===== config.mk =====
export PLATFORM = ihp-sg13g2
export DESIGN_NAME = gmii_tx_frame_monitor_flat
export DESIGN_NICKNAME = d
export VERILOG_FILES = /design/src/rtl/gmii_tx_frame_monitor_pkg.sv /design/src/rtl/gmii_tx_frame_monitor_if.sv /design/src/rtl/gmii_tx_frame_monitor_crc32_d8.sv /design/src/rtl/gmii_tx_frame_monitor.sv /design/src/flat_wrapper.sv
export SDC_FILE = /design/constraint.sdc
export NUM_CORES = 1
export LEC_CHECK = 0
export ABC_AREA = 1
export ABC_CLOCK_PERIOD_IN_PS = 2600
export BUFFER_PORTS_ARGS = -buffer_cell sg13g2_buf_2
export CORE_MARGIN = 20
export CORE_UTILIZATION = 60
export CTS_BUF_LIST = sg13g2_buf_4
export CTS_CLUSTER_SIZE = 4
export DETAILED_ROUTE_END_ITERATION = 10
export GPL_TIMING_DRIVEN = 0
export PLACE_DENSITY = 0.84
export SLEW_MARGIN = 25
export SYNTH_ARGS = -nofsm -noshare
export SYNTH_HDL_FRONTEND = slang
export SYNTH_SLANG_ARGS = --single-unit

===== constraint.sdc =====
create_clock -name gmii_tx_clk -period 2.6 [get_ports gmii_tx_clk]
set_input_delay 0.52 -clock gmii_tx_clk [delete_from_list [all_inputs] [get_ports gmii_tx_clk]]
set_output_delay 0.52 -clock gmii_tx_clk [all_outputs]
set_load 0.005 [all_outputs]

===== src/rtl/gmii_tx_frame_monitor_pkg.sv =====
// Shared constants, state encoding and helpers for the GMII transmit frame monitor.
package gmii_pkg;

  localparam logic [7:0]  PREAMBLE_BYTE = 8'h55;
  localparam logic [7:0]  SFD_BYTE      = 8'hD5;
  localparam logic [31:0] CRC32_RESIDUE = 32'hC704DD7B;
  localparam logic [31:0] CRC32_INIT    = 32'hFFFFFFFF;
  localparam logic [31:0] CRC32_POLY    = 32'hEDB88320;

  // One-hot frame tracking states
  typedef enum logic [3:0] {
    IDLE     = 4'b0001,
    PREAMBLE = 4'b0010,
    DATA     = 4'b0100,
    DISCARD  = 4'b1000
  } state_t;

  // Bit positions inside err_flags
  localparam int ERR_PRE   = 0;
  localparam int ERR_FCS   = 1;
  localparam int ERR_RUNT  = 2;
  localparam int ERR_GIANT = 3;
  localparam int ERR_IFG   = 4;
  localparam int ERR_W     = 5;

  // The CRC register is kept in reflected (LSB-first) order while the residue
  // constant is written in normal bit order, so the register is reversed
  // before it is compared.
  function automatic logic [31:0] bit_reverse32(input logic [31:0] v);
    logic [31:0] r;
    for (int i = 0; i < 32; i++) begin
      r[i] = v[31-i];
    end
    return r;
  endfunction

endpackage


===== src/rtl/gmii_tx_frame_monitor_if.sv =====
// GMII transmit bus as seen by a sender (master) and by the passive monitor (slave).
interface gmii_tx_frame_monitor_if;

  logic       gmii_tx_en;
  logic [7:0] gmii_txd;

  modport master (output gmii_tx_en, output gmii_txd);
  modport slave  (input  gmii_tx_en, input  gmii_txd);

endinterface


===== src/rtl/gmii_tx_frame_monitor_crc32_d8.sv =====
// Combinational CRC-32 step for one byte, reflected polynomial, bits taken LSB first.
module crc32_d8
  import gmii_pkg::*;
(
  input  logic [31:0] crc_in,
  input  logic [7:0]  d,
  output logic [31:0] crc_out
);

  // Shift the eight data bits through the reflected LFSR, bit 0 first
  always_comb begin
    logic [31:0] c;
    c = crc_in;
    for (int i = 0; i < 8; i++) begin
      if (c[0] ^ d[i]) begin
        c = (c >> 1) ^ CRC32_POLY;
      end else begin
        c = c >> 1;
      end
    end
    crc_out = c;
  end

endmodule


===== src/rtl/gmii_tx_frame_monitor.sv =====
// Passive checker of the registered GMII transmit stream: preamble/SFD, length,
// FCS and inter-frame gap per frame, with per-frame status and running counters.
module gmii_tx_frame_monitor
  import gmii_pkg::*;
#(
  parameter int MIN_FRAME = 64,
  parameter int MAX_FRAME = 1518,
  parameter int IFG_MIN   = 12
) (
  input  logic                  gmii_tx_clk,
  input  logic                  rst,
  gmii_tx_frame_monitor_if.slave gmii,
  output logic                  frame_done,
  output logic                  frame_ok,
  output logic [15:0]           frame_len,
  output logic [15:0]           ether_type,
  output logic [ERR_W-1:0]      err_flags,
  output logic [31:0]           frame_cnt,
  output logic [31:0]           err_cnt
);

  localparam logic [15:0] IFG_MIN_L = 16'(IFG_MIN);
  localparam logic [15:0] MIN_L     = 16'(MIN_FRAME);
  localparam logic [15:0] MAX_L     = 16'(MAX_FRAME);

  logic       en;
  logic [7:0] txd;

  assign en  = gmii.gmii_tx_en;
  assign txd = gmii.gmii_txd;

  state_t      state, state_next;
  logic [15:0] ifg_cnt, ifg_next;
  logic        ifg_short, ifg_short_next;
  logic [2:0]  pre_cnt, pre_cnt_next;
  logic [31:0] crc, crc_next, crc_calc;
  logic [15:0] len, len_next;
  logic [15:0] et_work, et_next;
  logic        silent, silent_next;
  logic        just_reset;

  logic             end_frame;
  logic [ERR_W-1:0] flags_end;
  logic [15:0]      len_end;
  logic [15:0]      et_end;

  crc32_d8 u_crc (
    .crc_in  (crc),
    .d       (txd),
    .crc_out (crc_calc)
  );

  // Next-state and frame-end evaluation for the frame tracker
  always_comb begin
    state_next     = state;
    ifg_next       = ifg_cnt;
    ifg_short_next = ifg_short;
    pre_cnt_next   = pre_cnt;
    crc_next       = crc;
    len_next       = len;
    et_next        = et_work;
    silent_next    = silent;
    end_frame      = 1'b0;
    flags_end      = '0;
    len_end        = 16'h0000;
    et_end         = 16'h0000;

    unique case (state)
      IDLE: begin
        if (!en) begin
          if (ifg_cnt < IFG_MIN_L) begin
            ifg_next = ifg_cnt + 16'd1;
          end
        end else begin
          ifg_short_next = (ifg_cnt < IFG_MIN_L);
          pre_cnt_next   = 3'd0;
          len_next       = 16'h0000;
          et_next        = 16'h0000;
          silent_next    = 1'b0;
          // A frame already in flight when reset released is not ours to judge
          if (just_reset) begin
            state_next  = DISCARD;
            silent_next = 1'b1;
          end else if (txd == PREAMBLE_BYTE) begin
            state_next   = PREAMBLE;
            pre_cnt_next = 3'd1;
          end else begin
            state_next = DISCARD;
          end
        end
      end

      PREAMBLE: begin
        if (!en) begin
          end_frame          = 1'b1;
          flags_end[ERR_PRE] = 1'b1;
        end else if (txd == PREAMBLE_BYTE && pre_cnt < 3'd7) begin
          pre_cnt_next = pre_cnt + 3'd1;
        end else if (txd == SFD_BYTE && pre_cnt == 3'd7) begin
          state_next = DATA;
          crc_next   = CRC32_INIT;
          len_next   = 16'h0000;
        end else begin
          state_next = DISCARD;
        end
      end

      DATA: begin
        if (!en) begin
          end_frame            = 1'b1;
          flags_end[ERR_FCS]   = (bit_reverse32(crc) != CRC32_RESIDUE);
          flags_end[ERR_RUNT]  = (len < MIN_L);
          flags_end[ERR_GIANT] = (len > MAX_L);
          len_end              = len;
          et_end               = (len >= 16'd14) ? et_work : 16'h0000;
        end else begin
          crc_next = crc_calc;
          if (len != 16'hFFFF) begin
            len_next = len + 16'd1;
          end
          if (len == 16'd12) begin
            et_next[15:8] = txd;
          end
          if (len == 16'd13) begin
            et_next[7:0] = txd;
          end
        end
      end

      DISCARD: begin
        if (!en) begin
          if (silent) begin
            state_next  = IDLE;
            ifg_next    = IFG_MIN_L;
            silent_next = 1'b0;
          end else begin
            end_frame          = 1'b1;
            flags_end[ERR_PRE] = 1'b1;
          end
        end
      end

      default: begin
        state_next = IDLE;
      end
    endcase

    // The cycle that samples en low already counts as the first idle cycle
    if (end_frame) begin
      state_next         = IDLE;
      ifg_next           = 16'd1;
      flags_end[ERR_IFG] = ifg_short;
    end
  end

  // Frame tracker registers
  always_ff @(posedge gmii_tx_clk) begin
    if (rst) begin
      state      <= IDLE;
      ifg_cnt    <= IFG_MIN_L;
      ifg_short  <= 1'b0;
      pre_cnt    <= 3'd0;
      crc        <= CRC32_INIT;
      len        <= 16'h0000;
      et_work    <= 16'h0000;
      silent     <= 1'b0;
      just_reset <= 1'b1;
    end else begin
      state      <= state_next;
      ifg_cnt    <= ifg_next;
      ifg_short  <= ifg_short_next;
      pre_cnt    <= pre_cnt_next;
      crc        <= crc_next;
      len        <= len_next;
      et_work    <= et_next;
      silent     <= silent_next;
      just_reset <= 1'b0;
    end
  end

  // Status outputs and saturating counters, refreshed once per completed frame
  always_ff @(posedge gmii_tx_clk) begin
    if (rst) begin
      frame_done <= 1'b0;
      frame_ok   <= 1'b0;
      frame_len  <= 16'h0000;
      ether_type <= 16'h0000;
      err_flags  <= '0;
      frame_cnt  <= 32'h0000_0000;
      err_cnt    <= 32'h0000_0000;
    end else begin
      frame_done <= end_frame;
      if (end_frame) begin
        frame_ok   <= (flags_end == '0);
        frame_len  <= len_end;
        ether_type <= et_end;
        err_flags  <= flags_end;
        if (frame_cnt != 32'hFFFF_FFFF) begin
          frame_cnt <= frame_cnt + 32'd1;
        end
        if (flags_end != '0 && err_cnt != 32'hFFFF_FFFF) begin
          err_cnt <= err_cnt + 32'd1;
        end
      end
    end
  end

endmodule

===== src/flat_wrapper.sv =====
// flat-port wrapper written by rule: the top's interface ports become plain ports
module gmii_tx_frame_monitor_flat import gmii_pkg::*;
#(
  parameter int MIN_FRAME = 64,
  parameter int MAX_FRAME = 1518,
  parameter int IFG_MIN   = 12
)
  (gmii_tx_clk, rst, frame_done, frame_ok, frame_len, ether_type, err_flags, frame_cnt, err_cnt, gmii_gmii_tx_en, gmii_gmii_txd);
  gmii_tx_frame_monitor_if gmii_i ();
  input  logic gmii_tx_clk;
  input  logic rst;
  output logic frame_done;
  output logic frame_ok;
  output logic [15:0] frame_len;
  output logic [15:0] ether_type;
  output logic [ERR_W-1:0] err_flags;
  output logic [31:0] frame_cnt;
  output logic [31:0] err_cnt;
  input wire logic [$bits(gmii_i.gmii_tx_en)-1:0] gmii_gmii_tx_en;
  input wire logic [$bits(gmii_i.gmii_txd)-1:0] gmii_gmii_txd;
  assign gmii_i.gmii_tx_en = gmii_gmii_tx_en;
  assign gmii_i.gmii_txd = gmii_gmii_txd;
  gmii_tx_frame_monitor #(.MIN_FRAME(MIN_FRAME), .MAX_FRAME(MAX_FRAME), .IFG_MIN(IFG_MIN)) u_core (.gmii_tx_clk(gmii_tx_clk), .rst(rst), .gmii(gmii_i), .frame_done(frame_done), .frame_ok(frame_ok), .frame_len(frame_len), .ether_type(ether_type), .err_flags(err_flags), .frame_cnt(frame_cnt), .err_cnt(err_cnt));
endmodule

After elaboration in Yosys (flattened, before gate mapping) --
Cells that the tools add are included.
Operators by class: $add $sub $neg 5, order comparisons 5, equal/unequal tests 30, multiplexer cells 63, bitwise logic cells 17, reductions and logical operators 25
Operators by type and width (count):
- $mux 32 | 12
- $mux 16 | 16
- $not 13->14 | 8
- $ne 32x32->1 const B | 3
- $add 32x1->32 const B | 2
- $pmux 16 s2 | 2
- $pmux 32 s2 | 1
- $pmux 16 s3 | 1
- $mux 4 | 9
- $add 16x1->16 const B | 2
- $eq 16x4->1 const B | 2
- $mux 3 | 6
- $ge 16x4->1 const B | 1
- $gt 16x11->1 const B | 1
- $lt 16x4->1 const B | 1
- $lt 16x7->1 const B | 1
- $mux 8 | 2
- $ne 16x16->1 const B | 1
- $pmux 4 s4 | 1
- $reduce_and 5->1 | 3
- $ne 2x1->1 const B | 7
- $ne 2x2->1 const B | 6
- $reduce_and 4->1 | 3
- $reduce_and 6->1 | 2
- other kinds (24) | 52
Word-level totals: bits in registers 193, input port bits 11, output and inout bits 103, word-level logic and storage cells 163

Longest topological paths before layout --
Gate-level depths: netlist of the first run.
word-level depth 18, gate-level depth with buffers 23, mapped depth without buffers 23

Modules after synthesis --
Synthesis of the first run repeated with hierarchy kept, for this count alone.
Unflattened totals: cell total of the unflattened synthesis 1243, area, all modules 18776.9 um^2
By module, submodules not included:
- gmii_tx_frame_monitor | instances 1, cells an instance 1131, area each 17432.5 um^2, seq. area each 9454.8 um^2
- crc32_d8 | instances 1, cells an instance 112, area each 1344.5 um^2, seq. area each 0.0 um^2

Worst setup path after synthesis of the first run --
No wires, ideal clock.
kind register to register, start reg u_core.frame_cnt[1], end reg u_core.frame_cnt[7], library setup time 126 ps, arrival 2097 ps, data required time 2474 ps, setup slack 377 ps, stages on the path, launching flop included 21, path buffers 2, clock period less this slack 2223 ps, cells stage by stage dfrbpq_1 nand3_1 nor2b_2 nand4_1 nor4_2 nand2_2 nor3_2 nand2_2 nor2_2 nand3_1 nand2b_1 nor2_2 nand3_1 nor2_2 nand3_1 buf_4 nand2_2 buf_8 nor2_1 nor2_1 nor3_1
Between the ends: cells in the longest elaborated chain, start to end 2, elaborated cells between the ends (all ways) 3, classes of those cells 1 x add/sub; 1 x eq/ne; 1 x reduce/logical
Ends and longest elaborated chain:
- start: declaration | line gmii_tx_frame_monitor.sv:18 | output logic [31:0] frame_cnt,
- start signal: assignment | line gmii_tx_frame_monitor.sv:199 | frame_cnt <= frame_cnt + 32'd1;
- branches (longest 2 deep; another with $add 32x1->32)
Parallel ways; which one is timed is not known. A chain may end at the register's enable or synchronous reset.

Final worst setup path of the first run --
start reg u_core.frame_cnt[0], end reg u_core.frame_cnt[6]
Same word-level chain as after synthesis.

==> results of run 1 <==
-- critical path, delay by kind of cell (launching register included) --
kind / cells / cell delay [ps]
and+or+nand+nor: 6 / 550
DFF: 1 / 210
buffers and inverters: 28 / 2110
-- worst paths after layout --
check                        end  cells past startpoint           startpoint  slack [ps]
max reg2reg  u_core.frame_cnt[6]                     34  u_core.frame_cnt[0]        -400
max          u_core.frame_cnt[6]                     34  u_core.frame_cnt[0]        -400
min            u_core.just_reset                      1                  rst         230
min reg2reg    u_core.ifg_cnt[7]                      1    u_core.ifg_cnt[7]         290
-- placed cells by master, fill, tap and decap left out, drive strengths merged --
cell    instances
nand3          57
tiehi         193
and3           20
buf           416
nor3           57
nor2          125
nand2         174
a21oi         121
nand2b         16
dfrbpq        193
nor2b          19
inv           128
a22oi           6
nand4          20
nor4           17
a221oi          4
xor2           13
xnor2          59
and2           10
a21o            3
o21ai         100
-- logic make-up (layout without fill, tap and decap cells) --
kind of cell	after synthesis	after routing	synth area share, %
xor gates and xnor gates	72	72	5.74
AOI/OAI and AO/OA	234	234	11.9
other	1	193	0.0398
buffers and inverters	186	544	6.49
and+or+nand+nor	515	515	23.9
DFF	193	193	51.9
-- power groups by stage --
stage | sequential, W | combinational [W] | clock (W)
floorplan | 0.00443 | 0.00106 | 0
global placement | 0.00447 | 0.00135 | 0
detailed placement | 0.00447 | 0.00144 | 0
CTS | 0.00442 | 0.00146 | 0.00140
global route | 0.00444 | 0.00175 | 0.00154
finish | 0.00443 | 0.00160 | 0.00142
-- state kept, by name, indices dropped and copies added, names as in the netlist --
| signal | count |
|---|---|
| u_core.just_reset | 1 |
| u_core.pre_cnt | 3 |
| u_core.err_cnt | 32 |
| u_core.silent | 1 |
| u_core.et_work | 16 |
| u_core.frame_ok | 1 |
| u_core.state | 4 |
| u_core.crc | 32 |
| u_core.len | 16 |
| u_core.frame_done | 1 |
| u_core.ifg_short | 1 |
| u_core.err_flags | 5 |
| u_core.ether_type | 16 |
| u_core.frame_len | 16 |
| u_core.frame_cnt | 32 |
| u_core.ifg_cnt | 16 |
-- metal layers --
layer | GRT usage, % | routed length [um] | part of all wire, % | up-vias
Metal5 | 0 | 83 | 0.18 | -
Metal4 | 0.204 | 3960 | 8.6 | 11
Metal3 | 18.0 | 18900 | 41 | 607
Metal2 | 29.4 | 23200 | 50 | 4772
Metal1 | - | - | - | 5017
-- timing repair --
action / 4_1_cts / 5_1_grt
gates cloned: 0 / 0
resized for setup: 26 / 120
endpoints found under the setup margin: 70 / 77
pin swaps: 18 / 47
setup buffers: 61 / 110
-- stage by stage --
step / util, % / hold slack (ps) / worst slack (ps) / power [W] / cell area (sq um)
6_report: 79.9 / 230 / -404 / 0.00745 / 23600
5_1_grt: 79.9 / 180 / -514 / 0.00774 / 23600
4_1_cts: 75.4 / 209 / -13.1 / 0.00728 / 22300
3_5_place_dp: 71.1 / 277 / -536 / 0.00591 / 21000
3_3_place_gp: 69.8 / 274 / -110 / 0.00581 / 20600
2_1_floorplan: - / 264 / 377 / 0.00549 / 19600
-- area by class of cell --
class	instances	area [sq um]
Buffer	59	570
Sequential cell	193	9460
Clock inverter	1	5.44
Clock buffer	49	711
Fill cell	1151	5940
Tie cell	193	1400
Timing Repair Buffer	308	2810
Multi-Input combinational cell	821	7940
Inverter	127	722
==> flow_results.org, run 1 <==
** Outcome
- Outcome :: complete, but fails checks
- The checks that failed: max-fanout violations, negative setup slack.

** STA
- Slew at the pin closest to its max-slew limit :: 403 ps
- Unrepaired setup endpoints after global routing :: yes
- For the final routed database, the setup TNS stands at -6430 ps.
- Worst rel slew slack :: 83.9%
- Maximum achievable frequency :: 333 MHz
- Setup violations remaining at the end of the flow were counted as 32.
- The number of pins exceeding their max-slew limit in the final report came to 0.
- Fin Clk Skew :: 23.0 ps
- Min setup slack post-route :: -404 ps
- Subtracting the final worst setup slack from the clock period gives 3000 ps.
- The worst path uses 116% of the clock period.
- The number of max-fanout violations in the final report is 1.
- Number of failing hold endpoints at the final stage :: 0

** Die
- Number of cell rows :: 45
- Across the placement rows, the number of tap cells is 0.
- Die outline area :: 45900 sq um
- Width of the die :: 214 um
- Count of pins on the block boundary :: 114
- Die outline height :: 214 um
- Starting density of the core :: 61.6%
- In this run the standard cell core region covers 29600 sq um.

** Global routing
- Global-route wire length before repair :: 61800 um
- Number of antenna violations at the first check in global routing :: 0
- For this run, the total global-route usage over all layers was measured as 11.6%.
- Sum of overflow across all layers after global routing :: 0
- Maximum number of pins on one net before global-route repair :: 17
- The number of global-route vias before repair was 9337.

** Pwr
- For this design the ratio of total power to cell area is 316 nW/um^2.
- Summed over all nets, the switching power comes to 0.00188 W.
- Internal power comes to 0.00558 W.
- Summed over all cells, the static leakage comes to 524 nW.
- Worst vdd ir :: 0.00603 V
- Logic pwr share :: 21.5%
- Relative contribution of sequential cells to total power :: 59.5%
- Net switching is 25.2% of the power.
- The clock network is responsible for 19.1% of the overall power.

** Routing
- Per-cell via count in the routed design :: 5.94
- # DRC :: 0
- Detailed-routing iteration count for the pre-antenna-repair pass :: 5
- After the first detailed-routing iteration, the DRC count stood at 825.
- Dividing the detail-routed wire length by the instance count gives 26.3 um.
- Via count :: 10407
- The routed design has 46100 um of wire.
- Antenna-violating nets left :: 0

** Synth
- After technology mapping, the gate count stands at 1201.
- After synthesis, the netlist uses 31 different library cells.
- In this run the biggest area consumer among cell types represents 51.9% of the synthesized area.
- The mapped netlist covers 18200 sq um.
- Most common cell in the synthesized netlist :: sg13g2_dfrbpq_1
- Most numerous cell types in the synthesized netlist :: sg13g2_dfrbpq_1 (193), sg13g2_nand2_1 (169), sg13g2_inv_1 (123)
- Share of the yosys chip area belonging to registers :: 51.9%
- After synthesis, the cell types taking the most area are sg13g2_dfrbpq_1 (52%), sg13g2_nand2_1 (6.7%), sg13g2_a21oi_1 (6.0%).
- Library cell with the largest summed area after synthesis :: sg13g2_dfrbpq_1
- In this run, synthesis produced a sequential element count of 193.
- Synth Warn # :: 1
- Post-synthesis area per instance :: 15.2 sq um
- Top_reg_cell synth :: sg13g2_dfrbpq_1

** Clock tree
- Clock-pin slew was measured on the worst setup and hold paths at 40 ps.
- TritonCTS created 49 clock buffers.
- Maximum number of buffers from clock root to sink :: 3
- H-tree levels :: 5
- CTS hold repair buffers :: 0
- TritonCTS built the clock tree.
- For the worst-skew pair, the clock arrives at the later sink with an insertion delay of 410 ps.
- The tree built by TritonCTS fans out to 193 sinks.
- CTS placed an instance of sg13g2_buf_4 at the clock tree root.

** Worst setup path
- For this run, the slowest stage of the critical path takes 210 ps.
- The cell that appears most often on the critical path is sg13g2_buf_1.
- Type of the worst setup path :: flop to flop
- STA puts the critical path data required time at 2860 ps.
- Slowest stage cell, crit path :: sg13g2_dfrbpq_1
- For the worst setup path, the data arrival time is 3260 ps.
- Kind of capture point of the worst setup path :: flop
- Worst Setup Start Kind :: flop
- Along the worst path, the maximum fanout reaches 3.

** Placement
- Count of input and output buffers :: 112
- Once placement completed, the tool counted placed cells totaling 1559.
- DP HPWL :: 30100 um
- Routability-driven placement finished with a final weighted congestion of 0.495.

** Cells and area
- Ratio of cells with drive above 1 in the final layout :: 17.2%
- Post-Layout Cell Count :: 1751
- Compared with the post-synthesis result, the final layout area differs by 29.6%.
- In the final design database the tool counted 1763 nets.
- The repair_antennas step left the layout with diodes totalling 0.

** Run
- Max-cap violations in this run came to 0.

** Min path
- The worst hold path belongs to the class input pin to flop.
No activity file was read; power rests on OpenSTA's default activity.
==> run 2, diff against run 1 <==
--- a/config.mk
+++ b/config.mk
@@ -20,2 +20,3 @@
 export SYNTH_HDL_FRONTEND = slang
 export SYNTH_SLANG_ARGS = --single-unit
+export TNS_END_PERCENT = 30
==> constraint.sdc (replaced) <==
create_clock -name gmii_tx_clk -period 2.6 [get_ports gmii_tx_clk]
set_input_delay 0.52 -clock gmii_tx_clk [delete_from_list [all_inputs] [get_ports gmii_tx_clk]]
set_output_delay 0.52 -clock gmii_tx_clk [all_outputs]
set_load 0.1 [all_outputs]
==> run 2 against run 1 <==
Against the previous run: the flow still finishes with violations (max-fanout violations, negative setup slack); non-clock buffer count fell by 62; via count fell by 6.1%; critical path depth fell by 9; cell area fell by 3.0%; first-iteration DRC count fell by 33%; largest power group unchanged.
==> flow_results.org, run 2 (synthesis results as in run 1) <==
** Cells and area
- Number of inserted filler cells in the final layout :: 1283
- Across the whole layout, storage elements account for 9460 sq um.
- Ratio of cells with drive above 1 in the final layout :: 16.5%
- Number of antenna diodes :: 0
- Synth-to-layout area growth :: 25.7%
- In the layout the commonest cells are sg13g2_tiehi (193), sg13g2_dfrbpq_1 (188), sg13g2_buf_1 (166), sg13g2_nand2_1 (161), sg13g2_buf_2 (124).
- Leaving out fill and tap cells, the most frequent cell in the layout is sg13g2_tiehi.
- Excluding fillers, the count of instances in the completed layout stands at 1690.
- The finished cells cover 22900 sq um.
- The largest registers in the layout are u_core.crc (32), u_core.err_cnt (32), u_core.frame_cnt (32).
- In the final layout, the multi-input gates occupy 7880 sq um.
- Number of nets in the layout :: 1701

** Outcome
- The run finished, with violations left.
- The final reports fail on max-fanout violations, negative setup slack.

** Routing
- For this run, design rule violations remaining after detail routing come to 0.
- Routed length per instance :: 25.2 um
- For this block, the via count after detailed routing is 9773.
- Detailed-routing iteration count for the pre-antenna-repair pass :: 4
- After detailed routing, the total wire length is 42600 um.
- Per-cell via count in the routed design :: 5.78
- The detailed router finished its first iteration with 550 violations.
- Antenna-violating nets left :: 0

** STA
- The number of max-fanout violations in the final report was 1.
- The routed design could run at a clock period as short as 2780 ps.
- Setup repair after global routing could not meet its margin everywhere.
- Maximum achievable frequency :: 359 MHz
- The number of hold violations in the final report was 0.
- The number of pins exceeding their max-slew limit in the final report came to 0.
- Min setup slack post-route :: -185 ps
- Final worst path period share :: 107%
- For the pin with the worst max-slew slack, the measured transition is 420 ps.
- Worst rel slew slack :: 83.2%
- Fin Clk Skew :: 21.1 ps
- Setup violations remaining at the end of the flow were counted as 30.

** Placement
- Routability cong. :: 0.497
- Summing all placed instances gives a cell area of 21000 sq um.
- DP HPWL :: 30500 um
- Count of input and output buffers :: 112
- Placed Instances :: 1559

** Pwr
- Net load switching power :: 0.00199 W
- Net switching is 26.3% of the power.
- Pwr/cell area :: 330 nW/um^2
- Combinational cells account for 22.8% of the total power.
- Worst vdd ir :: 0.00523 V
- The internal power of the cells totals 0.00557 W.
- Leakage Power :: 539 nW
- Per report_power, the clock group accounts for 18.6% of the total.
- Sequential cells burn 58.5% of the power.

** Clock tree
- No sink is reached through more buffers than the 3 on the longest clock path.
- The tree is rooted in a sg13g2_buf_4.
- CTS tree :: done
- After clock tree synthesis, the flow added hold-fix buffers numbering 0.
- H-tree levels :: 5
- The clock net in this run drives a total of 193 sinks.
- Clk slew on worst S/H paths :: 60 ps
- The later pin in the worst-skew pair is clocked with a latency of 410 ps.
- Counting the buffers created by CTS gives 49.

** Global routing
- Number of global-route vias before repair :: 9548
- Number of antenna violations at the first check in global routing :: 0
- The first global-routing pass estimated 64200 um of wire.
- Overall Global Routing Usage :: 12.0%
- Maximum number of pins on one net before global-route repair :: 17
- Sum of overflow across all layers after global routing :: 0

** Run
- Max-cap check violation count :: 0

** Die
- Count of pins on the block boundary :: 114
- The floorplan step set the die height to 214 um.
- The floorplan step defined a core boundary enclosing 29600 sq um.
- Width of the die :: 214 um
- Number of cell rows :: 45
- Once the floorplan was initialized, standard cells occupied 61.6% of the core.
- Total number of tap cells :: 0
- Die outline area :: 45900 sq um

** Worst setup path
- The most numerous cell type found on the critical path is sg13g2_nand3_1.
- The critical path contains buffers and inverters numbering 7 combined.
- On the worst path, the slowest cell contributes a delay of 200 ps.
- For the worst setup path, the data arrival time is 3080 ps.
- The kind of cell with the highest combined delay along the critical path is simple AND/OR/NAND/NOR gates.
- Req. time, crit path :: 2890 ps
- Type of the worst setup path :: flop to flop
- Worst Setup Start Kind :: flop
- In this run the worst path has a maximum fanout of 8.
- STA classifies the critical path endpoint as a flop.
- Slowest stage cell, crit path :: sg13g2_dfrbpq_2

** Min path
- Kind of path behind the tightest hold check :: input pin to flop
run 2: path summary, 6_finish.rpt:
check	from	cells past startpoint	endpoint	slack [ps]
hold / removal	rst	1	u_core.just_reset	220
setup / recovery	u_core.frame_cnt[2]	25	u_core.frame_cnt[22]	-180
setup reg to reg	u_core.frame_cnt[2]	25	u_core.frame_cnt[22]	-180
hold reg to reg	u_core.ifg_cnt[4]	1	u_core.ifg_cnt[4]	290
run 2: cell type report:
| class | count | share of cell area, % |
|---|---|---|
| Sequential cell | 193 | 41.3 |
| Multi-Input combinational cell | 821 | 34.4 |
| Timing Repair Buffer | 246 | 9.73 |
| Tie cell | 193 | 6.12 |
| Clock buffer | 49 | 3.11 |
| Inverter | 127 | 3.11 |
| Buffer | 59 | 2.17 |
| Clock inverter | 2 | 0.0475 |
run 2: power groups by stage:
stage,logic [W],registers (W),clock network (W)
finish,0.00172,0.00442,0.00141
global route,0.00189,0.00444,0.00153
global placement,0.00150,0.00447,0
detailed placement,0.00160,0.00447,0
CTS,0.00164,0.00442,0.00139
floorplan,0.00106,0.00458,0
run 2: timing repair:
item                                   CTS  global route
pin swaps                               25            33
endpoints found under the hold margin    0             0
setup buffers                           86            11
cloned                                   0             0
gates resized for setup                 26            75
setup endpoints to repair               69            75
run 2: metrics by stage:
stage / setup slack [ps] / total power (W) / util [%] / hold slack [ps] / setup TNS, ps
6_report: -185 / 0.00756 / 77.5 / 217 / -3410
5_1_grt: -348 / 0.00785 / 77.5 / 175 / -8820
4_1_cts: -12.7 / 0.00745 / 76.1 / 202 / -12.7
3_5_place_dp: -510 / 0.00607 / 71.1 / 277 / -22740
3_3_place_gp: -115 / 0.00596 / 69.8 / 274 / -4090
2_1_floorplan: -45.4 / 0.00564 / - / 264 / -719
run 2: per-layer routing:
layer / vias to the layer above / global-route usage (%) / wire length (um)
Metal5: - / 0 / 11
Metal1: 4885 / - / -
Metal3: 446 / 18.5 / 18200
Metal2: 4438 / 30.3 / 21300
Metal4: 4 / 0.593 / 3120
==> run 3, diff against run 2 <==
CORE_UTILIZATION = 41   (was 60)
PLACE_DENSITY = unset   (was 0.84)
==> run 3 against run 2 <==
Against the previous run: the run ends with max-fanout violations unresolved; cell area rose by 2.6%; critical path type unchanged; maximum frequency rose by 11%; non-clock buffer count rose by 59.
==> flow_results.org, run 3 (synthesis results as in run 1) <==
** Outcome
- Outcome :: complete, but fails checks
- The checks that failed: max-fanout violations.

** Cells and area
- Number of antenna diodes :: 0
- Top library cells by usage in the layout, fill and taps aside :: sg13g2_buf_1 (225), sg13g2_tiehi (193), sg13g2_dfrbpq_1 (187), sg13g2_nand2_1 (153), sg13g2_buf_2 (121)
- At the end of the flow, the number of nets in the layout was 1760.
- Ratio of cells with drive above 1 in the final layout :: 16.1%
- Post-Layout Cell Count :: 1749
- Synth-to-layout area growth :: 28.9%
- Most common cell after layout, fill and taps aside :: sg13g2_buf_1
- Biggest registers after layout :: u_core.crc (32), u_core.err_cnt (32), u_core.frame_cnt (32)

** Routing
- In the routed design, unresolved DRC markers number 0.
- Routed length per instance :: 24.7 um
- Via count :: 9718
- In the routed layout, each cell is associated on average with a via count of 5.56.
- The detail route stage leaves a number of antenna-violating nets equal to 0.
- Summed over all layers, the routed wires come to 43100 um.
- Number of DRC violations after detailed-routing iteration 0 :: 609
- The first TritonRoute pass finished after 5 iterations.

** Die
- Total number of tap cells :: 0
- Number of cell rows :: 55
- Die outline height :: 251 um
- The initial utilization of the core area, before any placement, comes to 41.7%.
- In this run the horizontal extent of the chip is 251 um.
- Die outline area :: 62900 sq um
- The core region is 43700 sq um.
- Count of pins on the block boundary :: 114

** Clock tree
- CTS hold repair buffers :: 0
- H-tree levels :: 5
- Clock net sink count :: 193
- Clk slew on worst S/H paths :: 40 ps
- The root buffer cell chosen for the clock tree is sg13g2_buf_4.
- The clock reaches the later pin of the worst-skew pair after 410 ps.
- TritonCTS created 49 clock buffers.
- Maximum number of buffers from clock root to sink :: 3
- CTS tree :: done

** STA
- Worst rel slew slack :: 84.4%
- Setup repair after global routing could not meet its margin everywhere.
- Setup_tns :: 0 ps
- Static timing analysis puts the maximum clock frequency at 398 MHz.
- The number of pins exceeding their max-slew limit in the final report is 0.
- Min cycle time layout :: 2510 ps
- Slew at the pin closest to its max-slew limit :: 392 ps
- Fin Clk Skew :: 20.6 ps
- Setup-failing EPs final :: 0
- Number of max-fanout violations in the final report :: 1
- Final worst path period share :: 96.7%
- Number of failing hold endpoints at the final stage :: 0

** Global routing
- The global routing stage identified its most utilized layer as Metal2.
- Metal4 track utilization from global routing :: 0.195%
- GR Metal2 Demand/Resource :: 22.3%
- Global routing finished with a remaining overflow of 0.
- Number of global-route vias before repair :: 9650
- Entering global routing, the biggest net connects 17 pins.
- The initial antenna violation count came to 0.
- Metal3 usage :: 14.5%
- Global-route wire length before repair :: 65600 um
- Overall Global Routing Usage :: 9.03%

** Worst setup path
- Counting cells, the worst reg-to-reg path comes to 23.
- Endpoint of the worst-slack reg-to-reg timing path :: u_core.frame_cnt[21]
- The critical path in this run is classified as flop to flop.
- Of all nets on the critical path, the largest fanout is 8.
- Req. time, crit path :: 2880 ps
- STA puts the critical path data arrival time at 2790 ps.
- The worst setup path is launched from a flop.
- Kind of capture point of the worst setup path :: flop
- Setup slack on the worst flop-to-flop path :: 90 ps
- Reg-to-reg critical path startpoint :: u_core.frame_cnt[2]

** Min path
- Counting instances, the worst hold path has a depth of 1.
- The worst hold path belongs to the class input pin to flop.
- In this run the most critical hold path is launched from rst.
- The path with the worst hold slack has its endpoint at u_core.just_reset.

** Pwr
- Leakage Power :: 1370 nW
- Worst vdd ir :: 0.00655 V
- The design draws 0.00756 W.
- Pwr/cell area :: 322 nW/um^2

** Placement
- Summed over all nets, the half-perimeter wirelength after detailed placement is 31500 um.
- Port buffering added 112 buffers.
- Placed Instances :: 1559
- Routability cong. :: 0.483

** Run
- The tool flagged a number of max-cap violations equal to 0.
==> run 3: worst max path at each step <==
stage / startpoint / end / cells past startpoint
2_1_floorplan: u_core.err_cnt[2] / u_core.err_cnt[15] / 16
3_3_place_gp: u_core.err_cnt[1] / u_core.err_cnt[16] / 17
3_5_place_dp: u_core.err_cnt[1] / u_core.err_cnt[14] / 19
4_1_cts: u_core.err_cnt[0] / u_core.err_cnt[8] / 36
5_1_grt: u_core.err_cnt[1] / u_core.err_cnt[12] / 29
6_report: u_core.frame_cnt[2] / u_core.frame_cnt[21] / 23
==> run 3: final cells by class <==
class	instances	area (sq um)
Multi-Input combinational cell	821	7860
Clock buffer	49	711
Fill cell	2521	20200
Inverter	127	715
Buffer	59	591
Sequential cell	193	9470
Clock inverter	2	10.9
Timing Repair Buffer	305	2730
Tie cell	193	1400
==> run 3: timing repair <==
| action | 4_1_cts | 5_1_grt |
|---|---|---|
| setup endpoints to repair | 70 | 73 |
| pin swaps | 27 | 43 |
| resized for setup | 35 | 84 |
| setup buffers | 170 | 18 |
==> run 3: metrics by stage <==
step	setup slack (ps)	hold slack, ps	util [%]	instance area (sq um)
after global routing	-145	184	53.7	23500
after global placement	-189	274	47.2	20600
after floorplan	-45.4	264	-	19600
final	87.0	234	53.7	23500
after detailed placement	-529	276	48.1	21000
after CTS	-18.2	210	52.8	23100
==> run 3: worst max-delay path: stages, from the launching register on <==
cell             delay (ps)
sg13g2_dfrbpq_2         190
sg13g2_nand3_1           90
sg13g2_buf_4            100
sg13g2_nor2b_2           60
sg13g2_nand4_1          150
sg13g2_nor4_2           180
sg13g2_nand2_2           90
sg13g2_nor3_2           100
sg13g2_nand2_2           70
sg13g2_nor2_2            70
sg13g2_nand3_1          110
sg13g2_nand2b_2         160
sg13g2_nor2_2            80
sg13g2_nand3_1          160
sg13g2_nor2_2            90
sg13g2_nand3_1           90
sg13g2_buf_4            100
sg13g2_buf_8             70
sg13g2_nand2_2           80
sg13g2_buf_8            110
sg13g2_buf_16            70
sg13g2_nor2_2            40
sg13g2_nor2_1            70
sg13g2_nor3_1            40
==> run 3: routing by layer <==
metal,share of wire (%),wire length [um]
Metal5,0.016,7
Metal4,4.8,2070
Metal3,44,19100
Metal2,51,21900
==> run 3: power breakdown <==
part	internal [W]	switching, W	total, W
clock network	0.000693	0.000724	0.00142
logic	0.000589	0.00113	0.00172
registers	0.00429	0.000130	0.00442
